## src/rtl/z80_intc_pkg.sv

```systemverilog
// Shared constants for the Z80 interrupt controller: register offsets, bus FSM states,
// default I/O base and the IM2-style vector builder.
package z80_intc_pkg;

   localparam logic [7:0] BASE_ADDR_DEFAULT = 8'h80;

   localparam logic [1:0] OFF_STATUS = 2'd0;
   localparam logic [1:0] OFF_MASK   = 2'd1;
   localparam logic [1:0] OFF_VBASE  = 2'd2;
   localparam logic [1:0] OFF_ISR    = 2'd3;

   localparam logic [3:0] SPURIOUS_LOW = 4'hF;

   typedef enum logic [2:0] {
      ST_IDLE     = 3'd0,
      ST_READ     = 3'd1,
      ST_WRITE    = 3'd2,
      ST_ACK      = 3'd3,
      ST_WAIT_END = 3'd4
   } bus_state_t;

   // A spurious acknowledge still hands the CPU a fixed, recognisable vector.
   function automatic logic [7:0] make_vector(input logic [3:0] vbase,
                                              input logic       valid,
                                              input logic [2:0] idx);
      return valid ? {vbase, idx, 1'b0} : {vbase, SPURIOUS_LOW};
   endfunction

endpackage

```

## src/rtl/z80_int_ctrl_if.sv

```systemverilog
// CPU-side bus of the interrupt controller; master = CPU, slave = controller.
interface z80_int_ctrl_if;

   logic        n_iorq;
   logic        n_m1;
   logic        n_rd;
   logic        n_wr;
   logic [15:0] addr;
   logic [7:0]  din;
   logic [7:0]  dout;
   logic        dout_en;

   modport master (
      output n_iorq, n_m1, n_rd, n_wr, addr, din,
      input  dout, dout_en
   );

   modport slave (
      input  n_iorq, n_m1, n_rd, n_wr, addr, din,
      output dout, dout_en
   );

endinterface

```

## src/rtl/z80_intc_prio.sv

```systemverilog
// Fixed-priority encoder: bit 0 wins; o_valid low when no request is present.
module z80_intc_prio (
   input  logic [7:0] i_req,
   output logic [2:0] o_idx,
   output logic       o_valid
);

   always_comb begin
      o_idx   = 3'd0;
      o_valid = 1'b0;
      for (int i = 7; i >= 0; i--) begin
         if (i_req[i]) begin
            o_idx   = 3'(i);
            o_valid = 1'b1;
         end
      end
   end

endmodule

```

## src/rtl/z80_int_ctrl.sv

```systemverilog
// Z80 8-source interrupt controller with STATUS/MASK/VBASE/ISR ports and vectored acknowledge.
// Define INTC_EDGE_EN for rising-edge source detection; default build is level-sensitive.
module z80_int_ctrl
   import z80_intc_pkg::*;
#(
   parameter logic [7:0] BASE_ADDR = BASE_ADDR_DEFAULT
) (
   input  logic                 clk,
   input  logic                 n_reset,
   z80_int_ctrl_if.slave        bus,
   input  logic [7:0]           irq_src,
   output logic                 n_int
);

   bus_state_t r_state;
   logic       r_armed;
   logic [7:0] r_pending;
   logic [7:0] r_mask;
   logic [3:0] r_vbase;
   logic [7:0] r_isr;
   logic [7:0] r_hold;
   logic [7:0] r_dout;
   logic       r_dout_en;
   logic       r_n_int;

   logic [7:0] w_event;
   logic [7:0] w_eligible;
   logic [2:0] w_idx;
   logic       w_valid;
   logic [7:0] w_ack_onehot;
   logic [7:0] w_pending_nxt;
   logic [7:0] w_mask_nxt;
   logic [3:0] w_vbase_nxt;
   logic [7:0] w_isr_nxt;
   logic [7:0] w_rdata;
   logic [1:0] w_off;
   logic       w_sel;
   logic       w_idle_ok;
   logic       w_start_ack;
   logic       w_start_rd;
   logic       w_start_wr;
   logic       w_unused_addr_hi;

   assign w_off            = bus.addr[1:0];
   assign w_sel            = (bus.addr[7:2] == BASE_ADDR[7:2]);
   assign w_unused_addr_hi = ^bus.addr[15:8];

   // r_armed keeps a strobe that was already low across reset release from starting a cycle.
   assign w_idle_ok   = (r_state == ST_IDLE) && r_armed && !bus.n_iorq;
   assign w_start_ack = w_idle_ok && !bus.n_m1;
   assign w_start_rd  = w_idle_ok && bus.n_m1 && !bus.n_rd && w_sel;
   assign w_start_wr  = w_idle_ok && bus.n_m1 && bus.n_rd && !bus.n_wr && w_sel;

`ifdef INTC_EDGE_EN
   logic [7:0] r_irq_prev;

   always_ff @(posedge clk or negedge n_reset) begin
      if (!n_reset) r_irq_prev <= '0;
      else          r_irq_prev <= irq_src;
   end

   assign w_event = irq_src & ~r_irq_prev;
`else
   assign w_event = irq_src;
`endif

   assign w_eligible = r_pending & r_mask;

   z80_intc_prio u_prio (
      .i_req   (w_eligible),
      .o_idx   (w_idx),
      .o_valid (w_valid)
   );

   assign w_ack_onehot = (w_start_ack && w_valid) ? (8'd1 << w_idx) : 8'd0;

   // Source events are OR-ed in last so a same-cycle set beats a W1C clear or an acknowledge.
   always_comb begin
      w_pending_nxt = r_pending & ~w_ack_onehot;
      w_isr_nxt     = r_isr | w_ack_onehot;
      w_mask_nxt    = r_mask;
      w_vbase_nxt   = r_vbase;
      if (w_start_wr) begin
         case (w_off)
            OFF_STATUS: w_pending_nxt = w_pending_nxt & ~bus.din;
            OFF_MASK:   w_mask_nxt    = bus.din;
            OFF_VBASE:  w_vbase_nxt   = bus.din[7:4];
            default:    w_isr_nxt     = '0;
         endcase
      end
      w_pending_nxt = w_pending_nxt | w_event;
   end

   always_comb begin
      case (w_off)
         OFF_STATUS: w_rdata = r_pending;
         OFF_MASK:   w_rdata = r_mask;
         OFF_VBASE:  w_rdata = {r_vbase, 4'h0};
         default:    w_rdata = r_isr;
      endcase
   end

   // n_int is derived from the next register values so it always matches the stored state.
   always_ff @(posedge clk or negedge n_reset) begin
      if (!n_reset) begin
         r_pending <= '0;
         r_mask    <= '0;
         r_vbase   <= '0;
         r_isr     <= '0;
         r_n_int   <= 1'b1;
      end else begin
         r_pending <= w_pending_nxt;
         r_mask    <= w_mask_nxt;
         r_vbase   <= w_vbase_nxt;
         r_isr     <= w_isr_nxt;
         r_n_int   <= !((|(w_pending_nxt & w_mask_nxt)) && (w_isr_nxt == 8'h00));
      end
   end

   // Read/vector data is captured at cycle entry and presented on the following clock.
   always_ff @(posedge clk or negedge n_reset) begin
      if (!n_reset) begin
         r_state   <= ST_IDLE;
         r_armed   <= 1'b0;
         r_hold    <= '0;
         r_dout    <= '0;
         r_dout_en <= 1'b0;
      end else begin
         if (bus.n_iorq) r_armed <= 1'b1;
         case (r_state)
            ST_IDLE: begin
               if (w_start_ack) begin
                  r_state <= ST_ACK;
                  r_hold  <= make_vector(r_vbase, w_valid, w_idx);
               end else if (w_start_rd) begin
                  r_state <= ST_READ;
                  r_hold  <= w_rdata;
               end else if (w_start_wr) begin
                  r_state <= ST_WRITE;
               end
            end
            ST_READ, ST_ACK: begin
               if (bus.n_iorq) begin
                  r_state   <= ST_IDLE;
                  r_dout_en <= 1'b0;
               end else if (!r_dout_en) begin
                  r_dout    <= r_hold;
                  r_dout_en <= 1'b1;
               end
            end
            ST_WRITE:    r_state <= ST_WAIT_END;
            ST_WAIT_END: if (bus.n_iorq) r_state <= ST_IDLE;
            default:     r_state <= ST_IDLE;
         endcase
      end
   end

   assign bus.dout    = r_dout;
   assign bus.dout_en = r_dout_en;
   assign n_int       = r_n_int;

endmodule
```

## src/flat_wrapper.sv

```systemverilog
// flat-port wrapper written by rule: the top's interface ports become plain ports
module z80_int_ctrl_flat import z80_intc_pkg::*;
#(
   parameter logic [7:0] BASE_ADDR = BASE_ADDR_DEFAULT
)
  (clk, n_reset, irq_src, n_int, bus_n_iorq, bus_n_m1, bus_n_rd, bus_n_wr, bus_addr, bus_din, bus_dout, bus_dout_en);
  z80_int_ctrl_if bus_i ();
  input  logic clk;
  input  logic n_reset;
  input  logic [7:0] irq_src;
  output logic n_int;
  input wire logic [$bits(bus_i.n_iorq)-1:0] bus_n_iorq;
  input wire logic [$bits(bus_i.n_m1)-1:0] bus_n_m1;
  input wire logic [$bits(bus_i.n_rd)-1:0] bus_n_rd;
  input wire logic [$bits(bus_i.n_wr)-1:0] bus_n_wr;
  input wire logic [$bits(bus_i.addr)-1:0] bus_addr;
  input wire logic [$bits(bus_i.din)-1:0] bus_din;
  output wire logic [$bits(bus_i.dout)-1:0] bus_dout;
  output wire logic [$bits(bus_i.dout_en)-1:0] bus_dout_en;
  assign bus_i.n_iorq = bus_n_iorq;
  assign bus_i.n_m1 = bus_n_m1;
  assign bus_i.n_rd = bus_n_rd;
  assign bus_i.n_wr = bus_n_wr;
  assign bus_i.addr = bus_addr;
  assign bus_i.din = bus_din;
  assign bus_dout = bus_i.dout;
  assign bus_dout_en = bus_i.dout_en;
  z80_int_ctrl #(.BASE_ADDR(BASE_ADDR)) u_core (.clk(clk), .n_reset(n_reset), .bus(bus_i), .irq_src(irq_src), .n_int(n_int));
endmodule
```

## config.mk

```make
export PLATFORM = ihp-sg13g2
export DESIGN_NAME = z80_int_ctrl_flat
export DESIGN_NICKNAME = d
export VERILOG_FILES = /design/src/rtl/z80_intc_pkg.sv /design/src/rtl/z80_int_ctrl_if.sv /design/src/rtl/z80_intc_prio.sv /design/src/rtl/z80_int_ctrl.sv /design/src/flat_wrapper.sv
export SDC_FILE = /design/constraint.sdc
export NUM_CORES = 1
export LEC_CHECK = 0
export ABC_AREA = 1
export BUFFER_PORTS_ARGS = -buffer_cell sg13g2_buf_2
export CORE_MARGIN = 24
export CORE_UTILIZATION = 60
export CTS_CLUSTER_DIAMETER = 60
export CTS_CLUSTER_SIZE = 7
export DETAILED_ROUTE_END_ITERATION = 6
export PLACE_DENSITY = 0.86
export SYNTH_ARGS = -nofsm -noshare
export SYNTH_HDL_FRONTEND = slang
export SYNTH_SLANG_ARGS = --single-unit
```

## constraint.sdc

```tcl
create_clock -name clk -period 3.1 [get_ports clk]
set_clock_uncertainty 0.1 [all_clocks]
set_input_delay 0.465 -clock clk [delete_from_list [all_inputs] [get_ports clk]]
set_output_delay 0.465 -clock clk [all_outputs]
set_load 0.005 [all_outputs]
```

==> metrics.log, run 1 <==
INFO  metric die_height = about 140 µm
INFO  metric setup_ws = between 1 and 1.5 ns
INFO  metric dpl_worst_slack = approximately 1.1 ns
INFO  metric postSynthRegisterBits = 50
INFO  metric wire_length_of_the_first_global_routing_pass = 14.2 mm
INFO  metric end_kind = flop
INFO  metric crit_path_top_delay_cell = nand3_1
INFO  metric final_report_max_slew_violation_count = 0
INFO  metric tightest_slew = 0.304 ns
INFO  metric grt_antenna_before_repair = 0
INFO  metric critPathMostFrequentCell = nand2_1
INFO  metric insertedDiodeCount = 0
INFO  metric largest_fanout_on_the_critical_path = 8
INFO  metric critical-path-top-delay-family = simple AND/OR/NAND/NOR gates
INFO  metric timing.max_cap.violations = 0
INFO  metric wl_metal2 = around 4.8 mm
INFO  metric period_minus_slack = approximately 1.8 ns
INFO  metric avgSynthCellArea = between 10 and 15 µm²
INFO  metric worst_setup_hold_path_clk_slew = 0.05 ns
INFO  metric series_of_cell_instances_along_the_critical_path = buf_2 > nor2_1 > nand2_1 > nor2_1 > nand3_1 > inv_2 > buf_1 > a21oi_1 > nand2_1 > nand2b_2 > nand2_1 > nand2_1 > nor2_1 > nand2_1 > nor2_1 > nor2b_1
INFO  metric pins_over_their_fanout_limit = 0
INFO  metric global_placement_routability_congestion = around 0.48
INFO  metric antenna_violating_nets_remaining = 0
INFO  metric slew_headroom = 87.9%
INFO  metric cts-resized-gates = 0
INFO  metric number_of_remaining_drc_errors = 0
INFO  metric hold_viol = 0
INFO  metric synth_seq_area_share = between 50% and 60%
INFO  metric synth-main-ff-cell = dfrbpq_1
INFO  metric core = approximately 7300 µm²
INFO  metric vias_per_cell = between 5 and 6
INFO  metric grt_start_max_net_pins = 9
INFO  metric power_density_relative_to_cell_area = a little under 300 nW/µm²
INFO  metric vdd.ir_drop.worst = ~3.8 mV
INFO  metric tritoncts.num_buffers = 9
INFO  metric critical_path.max_stage_delay = about 0.2 ns
INFO  metric post-route-util = slightly above 70%
INFO  metric ys_warn_count = 1
INFO  metric dieArea = 18,700 µm²
INFO  metric post_layout_nonfiller_instances = 396
INFO  metric routedWlPerCell = between 20 and 25 µm
INFO  metric io_pins = 48
INFO  metric leakage_dissipation = ~150 nW
INFO  metric cts_htree_levels = 3
INFO  metric place.detailed.hpwl = 7.19 mm
INFO  metric drt_pass1_iterations = 4
INFO  metric synth.lib_cells_used.distinct = 24
INFO  metric totalNegativeSetupSlack = 0 ns
INFO  metric tritoncts_clock_tree = built
INFO  metric net_count_after_synthesis = 370
INFO  metric unrepaired_setup_endpoints_after_global_routing = no
INFO  metric layout-drive-gt1-share = 16.2%
INFO  metric grtUsageTotal = approximately 6.9%
INFO  metric top_signal_layer_used = Metal4
INFO  metric initial_core_utilization = between 60% and 70%
INFO  metric floorplan.die.width = approximately 140 µm
INFO  metric buffer_ports.inserted = 39
INFO  metric clock.fmax = ~560 MHz
INFO  metric floorplan.tapcells = 0
INFO  metric root_buffer = buf_4
INFO  metric synth_cells = approximately 330
INFO  metric dr_total_vias = about 2,300
INFO  metric metal3RoutedLength = 3.56 mm
INFO  metric place_inst = 381
INFO  metric grt_overflow = 0
INFO  metric data_required_time_at_the_worst_endpoint = between 3 and 4 ns
INFO  metric final_net_count = 430
INFO  metric run_status = complete, no violations
INFO  metric cts_setup_buffers = 0
INFO  metric layout_worst_path_cycle_share = about three fifths
INFO  metric crit_buf_inv = 3
INFO  metric flow.area_growth_from_synthesis = 12.5%
INFO  metric totalWireLength = around 9 mm
INFO  metric min_path_type = reg2reg
INFO  metric synth.cell_area = around 4700 µm²
INFO  metric worstSkewPairLatency = 0.23 ns
INFO  metric cts.path.max_buffers = 2
INFO  metric detailroute.wirelength.metal4 = ~440 µm
INFO  metric cts_hold_repair.buffers = 0
INFO  metric critPathLaunchType = primary input
INFO  metric first_global_vias = around 2,400
INFO  metric cts_num_sinks = 50
INFO  metric report.final.setup_viol = 0
INFO  metric cp.arrival = 1.81 ns
INFO  metric timing_worst_setup_path_type = in2reg
INFO  metric fp-row-count = 22
INFO  metric drt-initial-drc-count = 258
-- power breakdown --
group,switching [mW],internal (mW)
logic,0.139,0.111
registers,0.0411,1.02
clock network,0.141,0.113
total,0.321,1.25
-- metrics by stage --
step	instance area, µm²	power, mW	hold slack [ns]
3_5_place_dp	5150	1.33	0.176
6_report	5310	1.57	0.186
3_3_place_gp	5150	1.31	0.170
2_1_floorplan	4720	1.22	0.161
4_1_cts	5310	1.58	0.190
5_1_grt	5310	1.64	0.210
-- layout by cell type (no fill, tap or decap) --
master / Yosys / routed
nand2_1: 91 / 91
inv_1: 48 / 54
dfrbpq_1: 50 / 50
buf_2: 0 / 39
nand3_1: 27 / 27
o21ai_1: 25 / 25
nor2_1: 22 / 22
buf_1: 5 / 15
a21oi_1: 14 / 14
nand2b_1: 12 / 12
buf_4: 0 / 9
a22oi_1: 8 / 8
nand2b_2: 4 / 4
nor2b_1: 4 / 4
nand2_2: 3 / 3
nor2_2: 3 / 3
nand4_1: 3 / 3
mux2_1: 3 / 3
inv_2: 2 / 2
nor2b_2: 2 / 2
inv_4: 1 / 1
nor3_2: 1 / 1
and2_1: 1 / 1
nand3b_1: 1 / 1
nor3_1: 1 / 1
a21o_1: 1 / 1
-- final cells by class --
cell class              count  area (µm²)
repair buffers             54         463
flip-flops and latches     50        2450
clock buffers               9         131
multi-input cells         226        1950
inverters                  51         287
fillers                   371        2040
clock inverters             6        32.7
-- worst paths after layout --
kind | start | endpoint | slack (ns) | cells past startpoint
max in group asynchronous | n_reset | u_core.r_pending[6]$_DFF_PN0_ | 1.81 | 4
max reg2reg | u_core.r_state[2]$_DFFE_PN0P_ | u_core.n_int$_DFF_PN1_ | 1.36 | 16
min | u_core.r_armed$_DFFE_PN0P_ | u_core.r_armed$_DFFE_PN0P_ | 0.19 | 2
max | bus_addr[3] | u_core.n_int$_DFF_PN1_ | 1.30 | 16
min reg2reg | u_core.r_armed$_DFFE_PN0P_ | u_core.r_armed$_DFFE_PN0P_ | 0.19 | 2
min in group asynchronous | n_reset | u_core.r_isr[0]$_DFF_PN0_ | 0.34 | 1
-- synthesized netlist by cell type (4+ instances only) --
cell | instances | area (µm²)
nand2_1 | 91 | 660
dfrbpq_1 | 50 | 2450
inv_1 | 48 | 261
nand3_1 | 27 | 245
o21ai_1 | 25 | 227
nor2_1 | 22 | 160
a21oi_1 | 14 | 127
nand2b_1 | 12 | 109
a22oi_1 | 8 | 86.8
buf_1 | 5 | 36.3
nand2b_2 | 4 | 58.1
nor2b_1 | 4 | 36.3
-- worst min-delay path: cells and delay by family (launching register included) --
kind	cells	cell delay, ns
buf+inv	1	0.04
flops	1	0.17
simple gates	1	0.04
-- state kept, by name (all words and copies together), names as in the netlist --
register            flops
u_core.bus.dout_en      1
u_core.r_pending        8
u_core.r_armed          1
u_core.bus.dout         8
u_core.r_isr            8
u_core.r_mask           8
u_core.r_state          3
u_core.r_vbase          4
u_core.r_hold           8
u_core.n_int            1
-- layer usage --
layer	vias up	global-route usage, %
Metal5	-	0
Metal4	0	0.378
Metal3	72	9.99
Metal2	991	18.2
Metal1	1219	-
-- kinds of logic after synthesis --
| kind of cell | after synthesis | synth area share [%] |
|---|---|---|
| AO/OA/AOI/OAI | 48 | 9.61 |
| buffers and inverters | 56 | 6.84 |
| AND/OR/NAND/NOR | 175 | 30.5 |
| multiplexers | 3 | 1.15 |
| flip-flops | 50 | 51.9 |
(Power assumes the default switching activity.)
==> run 2, diff against run 1 <==
--- a/config.mk
+++ b/config.mk
@@ -8,11 +8,11 @@
 export ABC_AREA = 1
 export BUFFER_PORTS_ARGS = -buffer_cell sg13g2_buf_2
 export CORE_MARGIN = 24
-export CORE_UTILIZATION = 60
+export CORE_UTILIZATION = 56
 export CTS_CLUSTER_DIAMETER = 60
 export CTS_CLUSTER_SIZE = 7
 export DETAILED_ROUTE_END_ITERATION = 6
-export PLACE_DENSITY = 0.86
+export PLACE_DENSITY = 0.81
 export SYNTH_ARGS = -nofsm -noshare
 export SYNTH_HDL_FRONTEND = slang
 export SYNTH_SLANG_ARGS = --single-unit
==> constraint.sdc (replaced) <==
create_clock -name clk -period 1.8 [get_ports clk]
set_clock_uncertainty 0.1 [all_clocks]
set_input_delay 0.27 -clock clk [delete_from_list [all_inputs] [get_ports clk]]
set_output_delay 0.27 -clock clk [all_outputs]
set_load 0.005 [all_outputs]
==> run 2 against run 1 <==
Net effect:
- combinational power grew 75%
- register-to-register slack got worse by 1.2 ns
- design area rose by 0.96%
- critical path type is now reg2reg
- largest cell class unchanged
==> metrics.log, run 2 (synthesis results as in run 1) <==
INFO  metric die_height = approximately 140 µm
INFO  metric buffer_ports.inserted = 39
INFO  metric largest_fanout_on_the_critical_path = 6
INFO  metric wire_length_of_the_first_global_routing_pass = 13.8 mm
INFO  metric global_placement_routability_congestion = roughly 0.48
INFO  metric unrepaired_setup_endpoints_after_global_routing = no
INFO  metric routedWlPerCell = between 20 and 25 µm
INFO  metric post-route-util = between 60% and 70%
INFO  metric totalWireLength = around 8.6 mm
INFO  metric run_status = complete, no violations
INFO  metric initial_core_utilization = between 50% and 60%
INFO  metric data_required_time_at_the_worst_endpoint = 1.81 ns
INFO  metric layout.cells.most_common = nand2_1
INFO  metric io_pins = 48
INFO  metric vias_per_cell = between 5 and 6
INFO  metric clock.fmax = around 620 MHz
INFO  metric grt_overflow = 0
INFO  metric dpl_worst_slack = ~0.1 ns
INFO  metric first_global_vias = between 2,000 and 2,500
INFO  metric end_kind = flop
INFO  metric period_minus_slack = between 1.5 and 2 ns
INFO  metric antenna_violating_nets_remaining = 0
INFO  metric slew_headroom = between 80% and 90%
INFO  metric timing.max_cap.violations = 0
INFO  metric reg2reg_from = u_core.r_state[0]$_DFFE_PN0P_
INFO  metric dieArea = just under 20,000 µm²
INFO  metric floorplan.die.width = between 100 and 150 µm
INFO  metric worstSkewPairLatency = between 0.2 and 0.25 ns
INFO  metric final_net_count = 436
INFO  metric place.detailed.hpwl = about 7 mm
INFO  metric power_density_relative_to_cell_area = 506 nW/µm²
INFO  metric most-common-layout-cells = nand2_1 (91), inv_1 (54), dfrbpq_1 (50), buf_2 (39), nand3_1 (27)
INFO  metric number_of_remaining_drc_errors = 0
INFO  metric core = roughly 8000 µm²
INFO  metric detailed_place.area = 5180 µm²
INFO  metric totalNegativeSetupSlack = 0 ns
INFO  metric cts_num_sinks = 50
INFO  metric tritoncts.num_buffers = 9
INFO  metric cp.arrival = roughly 1.6 ns
INFO  metric timing_worst_setup_path_type = reg2reg
INFO  metric cts-resized-gates = 0
INFO  metric leakage_dissipation = 187 nW
INFO  metric dr_total_vias = ~2,300
INFO  metric flow.area_growth_from_synthesis = 13.6%
INFO  metric regToRegSetupSlack = ~0.18 ns
INFO  metric root_buffer = buf_4
INFO  metric tritoncts_clock_tree = built
INFO  metric layout_worst_path_cycle_share = between 80% and 90%
INFO  metric drt-initial-drc-count = 100
INFO  metric min_from = irq_src[1]
INFO  metric final_design_area_no_fill = between 5000 and 6000 µm²
INFO  metric worst_hold_path.endpoint = u_core.r_pending[1]$_DFF_PN0_
INFO  metric critical_path.reg2reg.endpoint = u_core.n_int$_DFF_PN1_
INFO  metric critPathLaunchType = flop
INFO  metric cts_htree_levels = 3
INFO  metric grtUsageTotal = 6.33%
INFO  metric floorplan.tapcells = 0
INFO  metric tightest_slew = approximately 0.28 ns
INFO  metric min_delay_path_depth = 2
INFO  metric vdd.ir_drop.worst = 8.22 mV
INFO  metric final_report_max_slew_violation_count = 0
INFO  metric min_path_type = in2reg
INFO  metric hold_viol = 0
INFO  metric grt_start_max_net_pins = 9
INFO  metric grt_antenna_before_repair = 0
INFO  metric power = between 2 and 3 mW
INFO  metric insertedDiodeCount = 0
INFO  metric layout-drive-gt1-share = 16.2%
INFO  metric drt_pass1_iterations = 4
INFO  metric pins_over_their_fanout_limit = 0
INFO  metric rr_worst_depth = 15
INFO  metric cts.path.max_buffers = 2
INFO  metric fp-row-count = 23
INFO  metric worst_setup_hold_path_clk_slew = 0.05 ns
INFO  metric report.final.setup_viol = 0
INFO  metric setup_ws = ~0.18 ns
==> run 2: routing by layer <==
layer   up-vias  routed length [µm]  global-route usage (%)
Metal1     1227                   -                       -
Metal4        2                 271                   0.354
Metal3       52                3570                    9.44
Metal5        -                  10                       0
Metal2     1000                4720                    16.4
==> run 2: worst max path at each step <==
stage                                   from                      to  cells past startpoint
2_1_floorplan                    bus_addr[3]  u_core.n_int$_DFF_PN1_                     14
3_3_place_gp                      bus_n_iorq  u_core.n_int$_DFF_PN1_                     13
3_5_place_dp                     bus_addr[3]  u_core.n_int$_DFF_PN1_                     15
4_1_cts        u_core.r_state[2]$_DFFE_PN0P_  u_core.n_int$_DFF_PN1_                     15
5_1_grt        u_core.r_state[2]$_DFFE_PN0P_  u_core.n_int$_DFF_PN1_                     15
6_report       u_core.r_state[0]$_DFFE_PN0P_  u_core.n_int$_DFF_PN1_                     15
==> run 2: area by class of cell <==
| class | instances | area (µm²) |
|---|---|---|
| flip-flops and latches | 50 | 2450 |
| fillers | 406 | 2610 |
| repair buffers | 60 | 513 |
| clock inverters | 6 | 32.7 |
| multi-input cells | 226 | 1950 |
| inverters | 51 | 287 |
| clock buffers | 9 | 131 |
==> run 2: power by group <==
part / internal, mW / switching (mW)
Sequential: 1.76 / 0.0656
Combinational: 0.199 / 0.238
Clock: 0.194 / 0.252
Total: 2.15 / 0.556
==> run 2: repair_timing <==
action / in CTS / in global routing
hold buffers: 0 / 0
setup endpoints to repair: 0 / 1
setup buffers: 0 / 1
==> run 2: worst max-delay path, cell delays in order (launching register included) <==
cell	delay (ns)
dfrbpq_1	0.20
inv_4	0.03
nand2_2	0.06
nor2_2	0.08
and2_1	0.12
nand3_1	0.09
nor2_2	0.11
nand2_2	0.13
buf_1	0.15
o21ai_1	0.13
nand2_1	0.07
nand2_1	0.04
nor2_1	0.04
nand2_1	0.04
nor2_1	0.04
nor2b_1	0.06
==> run 2: metrics by stage <==
stage / hold slack (ns) / std cells
after floorplan: 0.161 / 332
after global placement: 0.170 / 386
after detailed placement: 0.181 / 386
after CTS: 0.0968 / 401
after global routing: 0.0940 / 402
final: 0.107 / 402
==> run 3, diff against run 2 <==
--- a/config.mk
+++ b/config.mk
@@ -13,6 +13,7 @@
 export CTS_CLUSTER_SIZE = 7
 export DETAILED_ROUTE_END_ITERATION = 6
 export PLACE_DENSITY = 0.81
+export SETUP_SLACK_MARGIN = 0.2
 export SYNTH_ARGS = -nofsm -noshare
 export SYNTH_HDL_FRONTEND = slang
 export SYNTH_SLANG_ARGS = --single-unit
==> run 3 against run 2 <==
Net effect:
- register-to-register slack is essentially flat
- critical path depth increased by 1
- via count grew 3.9%
- clock power is essentially flat
- non-clock buffer count up 17
- global-route usage about the same
- largest cell class unchanged
==> metrics.log, run 3 (synthesis results as in run 1) <==
INFO  metric power_density_relative_to_cell_area = ~480 nW/µm²
INFO  metric tightest_slew = 0.267 ns
INFO  metric global_placement_routability_congestion = ~0.48
INFO  metric drt_pass1_iterations = 4
INFO  metric buffer_ports.inserted = 39
INFO  metric final_net_count = about 450
INFO  metric end_kind = flop
INFO  metric grt_overflow = 0
INFO  metric worstSkewPairLatency = 0.24 ns
INFO  metric io_pins = 48
INFO  metric post_layout_nonfiller_instances = between 400 and 500
INFO  metric first_global_vias = 2,312
INFO  metric layout_worst_path_cycle_share = 89.9%
INFO  metric routedWlPerCell = around 22 µm
INFO  metric initial_core_utilization = between 50% and 60%
INFO  metric root_buffer = buf_4
INFO  metric grtUsageTotal = under 10%
INFO  metric worst_hold_slack = approximately 0.11 ns
INFO  metric largest_fanout_on_the_critical_path = 4
INFO  metric die_height = 140 µm
INFO  metric tritoncts.num_buffers = 9
INFO  metric core = between 7000 and 8000 µm²
INFO  metric grt_antenna_before_repair = 0
INFO  metric number_of_remaining_drc_errors = 0
INFO  metric period_minus_slack = between 1.5 and 2 ns
INFO  metric worst_setup_hold_path_clk_slew = about 0.05 ns
INFO  metric timing.max_cap.violations = 0
INFO  metric place.detailed.hpwl = 6.89 mm
INFO  metric cts_num_sinks = 50
INFO  metric antenna_violating_nets_remaining = 0
INFO  metric layout.cells.most_common = nand2_1
INFO  metric flow.area_growth_from_synthesis = 19.4%
INFO  metric power = between 2 and 3 mW
INFO  metric tritoncts_clock_tree = built
INFO  metric place_inst = 386
INFO  metric dieArea = between 15,000 and 20,000 µm²
INFO  metric cp.arrival = roughly 1.6 ns
INFO  metric post-route-util = 70.7%
INFO  metric min_path_type = in2reg
INFO  metric totalNegativeSetupSlack = 0 ns
INFO  metric floorplan.tapcells = 0
INFO  metric cts_htree_levels = 3
INFO  metric drt-initial-drc-count = about 130
INFO  metric final_report_max_slew_violation_count = 0
INFO  metric unrepaired_setup_endpoints_after_global_routing = yes
INFO  metric critPathLaunchType = flop
INFO  metric cts_hold_repair.buffers = 0
INFO  metric totalWireLength = between 9 and 10 mm
INFO  metric insertedDiodeCount = 0
INFO  metric vdd.ir_drop.worst = around 6 mV
INFO  metric hold_viol = 0
INFO  metric layout-drive-gt1-share = between 20% and 30%
INFO  metric dr_total_vias = about 2,400
INFO  metric report.final.setup_viol = 0
INFO  metric vias_per_cell = between 5 and 6
INFO  metric grt_start_max_net_pins = 9
INFO  metric leakage_dissipation = around 180 nW
INFO  metric cts.path.max_buffers = 2
INFO  metric clock.fmax = just over 600 MHz
INFO  metric most-common-layout-cells = nand2_1 (79), inv_1 (53), dfrbpq_1 (48), buf_2 (41), buf_1 (31)
INFO  metric fp-row-count = 23
INFO  metric slew_headroom = around nine tenths
INFO  metric wire_length_of_the_first_global_routing_pass = between 10 and 15 mm
INFO  metric floorplan.die.width = between 100 and 150 µm
INFO  metric data_required_time_at_the_worst_endpoint = approximately 1.8 ns
INFO  metric timing_worst_setup_path_type = reg2reg
INFO  metric run_status = complete, no violations
INFO  metric pins_over_their_fanout_limit = 0
-- run 3: cell types whose count changed in the layout (fill, tap and decap cells not counted), sizes merged --
cell,before,now
buf,69,86
-- run 3: metal layers --
| metal | vias up | GRT usage [%] | routed length [µm] |
|---|---|---|---|
| Metal5 | - | 0 | 7 |
| Metal1 | 1265 | - | - |
| Metal4 | 3 | 0.354 | 440 |
| Metal2 | 1037 | 16.5 | 4880 |
| Metal3 | 65 | 9.44 | 3690 |
-- run 3: report_power, final --
group | total, mW | internal [mW] | switching [mW]
Clock | 0.444 | 0.194 | 0.249
Combinational | 0.460 | 0.211 | 0.248
Sequential | 1.83 | 1.76 | 0.0645
Total | 2.73 | 2.17 | 0.562
-- run 3: cell type report --
class                           count  area, µm²
Multi-Input combinational cell    226       2020
Fill cell                         385       2340
Clock inverter                      6       32.7
Inverter                           51        288
Sequential cell                    50       2450
Clock buffer                        9        131
Timing Repair Buffer               77        706
-- run 3: worst max-delay path, stage by stage, from the launching register on --
cell	delay, ns
dfrbpq_2	0.20
inv_4	0.03
nand2_2	0.06
nor2_2	0.09
and2_2	0.13
nand3_1	0.09
nor2_2	0.12
nand2_2	0.11
buf_2	0.11
nand2_1	0.04
o21ai_1	0.08
nand2_1	0.05
nand2_1	0.06
nor2_2	0.07
nand2_2	0.06
nor2_2	0.06
nor2b_1	0.04
-- run 3: path summary, 6_finish.rpt --
| path | start | to | slack [ns] | depth (start not counted) |
|---|---|---|---|---|
| worst max-delay path | u_core.r_state[0]$_DFFE_PN0P_ | u_core.n_int$_DFF_PN1_ | 0.18 | 16 |
| min in group asynchronous | n_reset | u_core.r_isr[7]$_DFF_PN0_ | 0.32 | 2 |
| worst max register to register | u_core.r_state[0]$_DFFE_PN0P_ | u_core.n_int$_DFF_PN1_ | 0.18 | 16 |
| worst min register to register | u_core.r_armed$_DFFE_PN0P_ | u_core.r_armed$_DFFE_PN0P_ | 0.19 | 2 |
| worst min-delay path | irq_src[4] | u_core.r_pending[4]$_DFF_PN0_ | 0.11 | 2 |
| max in group asynchronous | n_reset | u_core.r_pending[2]$_DFF_PN0_ | 0.99 | 3 |
-- run 3: repair_timing --
action | CTS | global route
gates resized for setup | 0 | 29
setup endpoints to repair | 1 | 5
endpoints found under the hold margin | 0 | 0
setup buffers | 4 | 14
pin swaps | 1 | 11
-- run 3: stage by stage --
step | area, µm² | setup slack (ns)
2_1_floorplan | 4720 | 0.418
3_3_place_gp | 5180 | 0.141
3_5_place_dp | 5180 | 0.101
4_1_cts | 5380 | 0.204
5_1_grt | 5640 | 0.0729
6_report | 5640 | 0.181
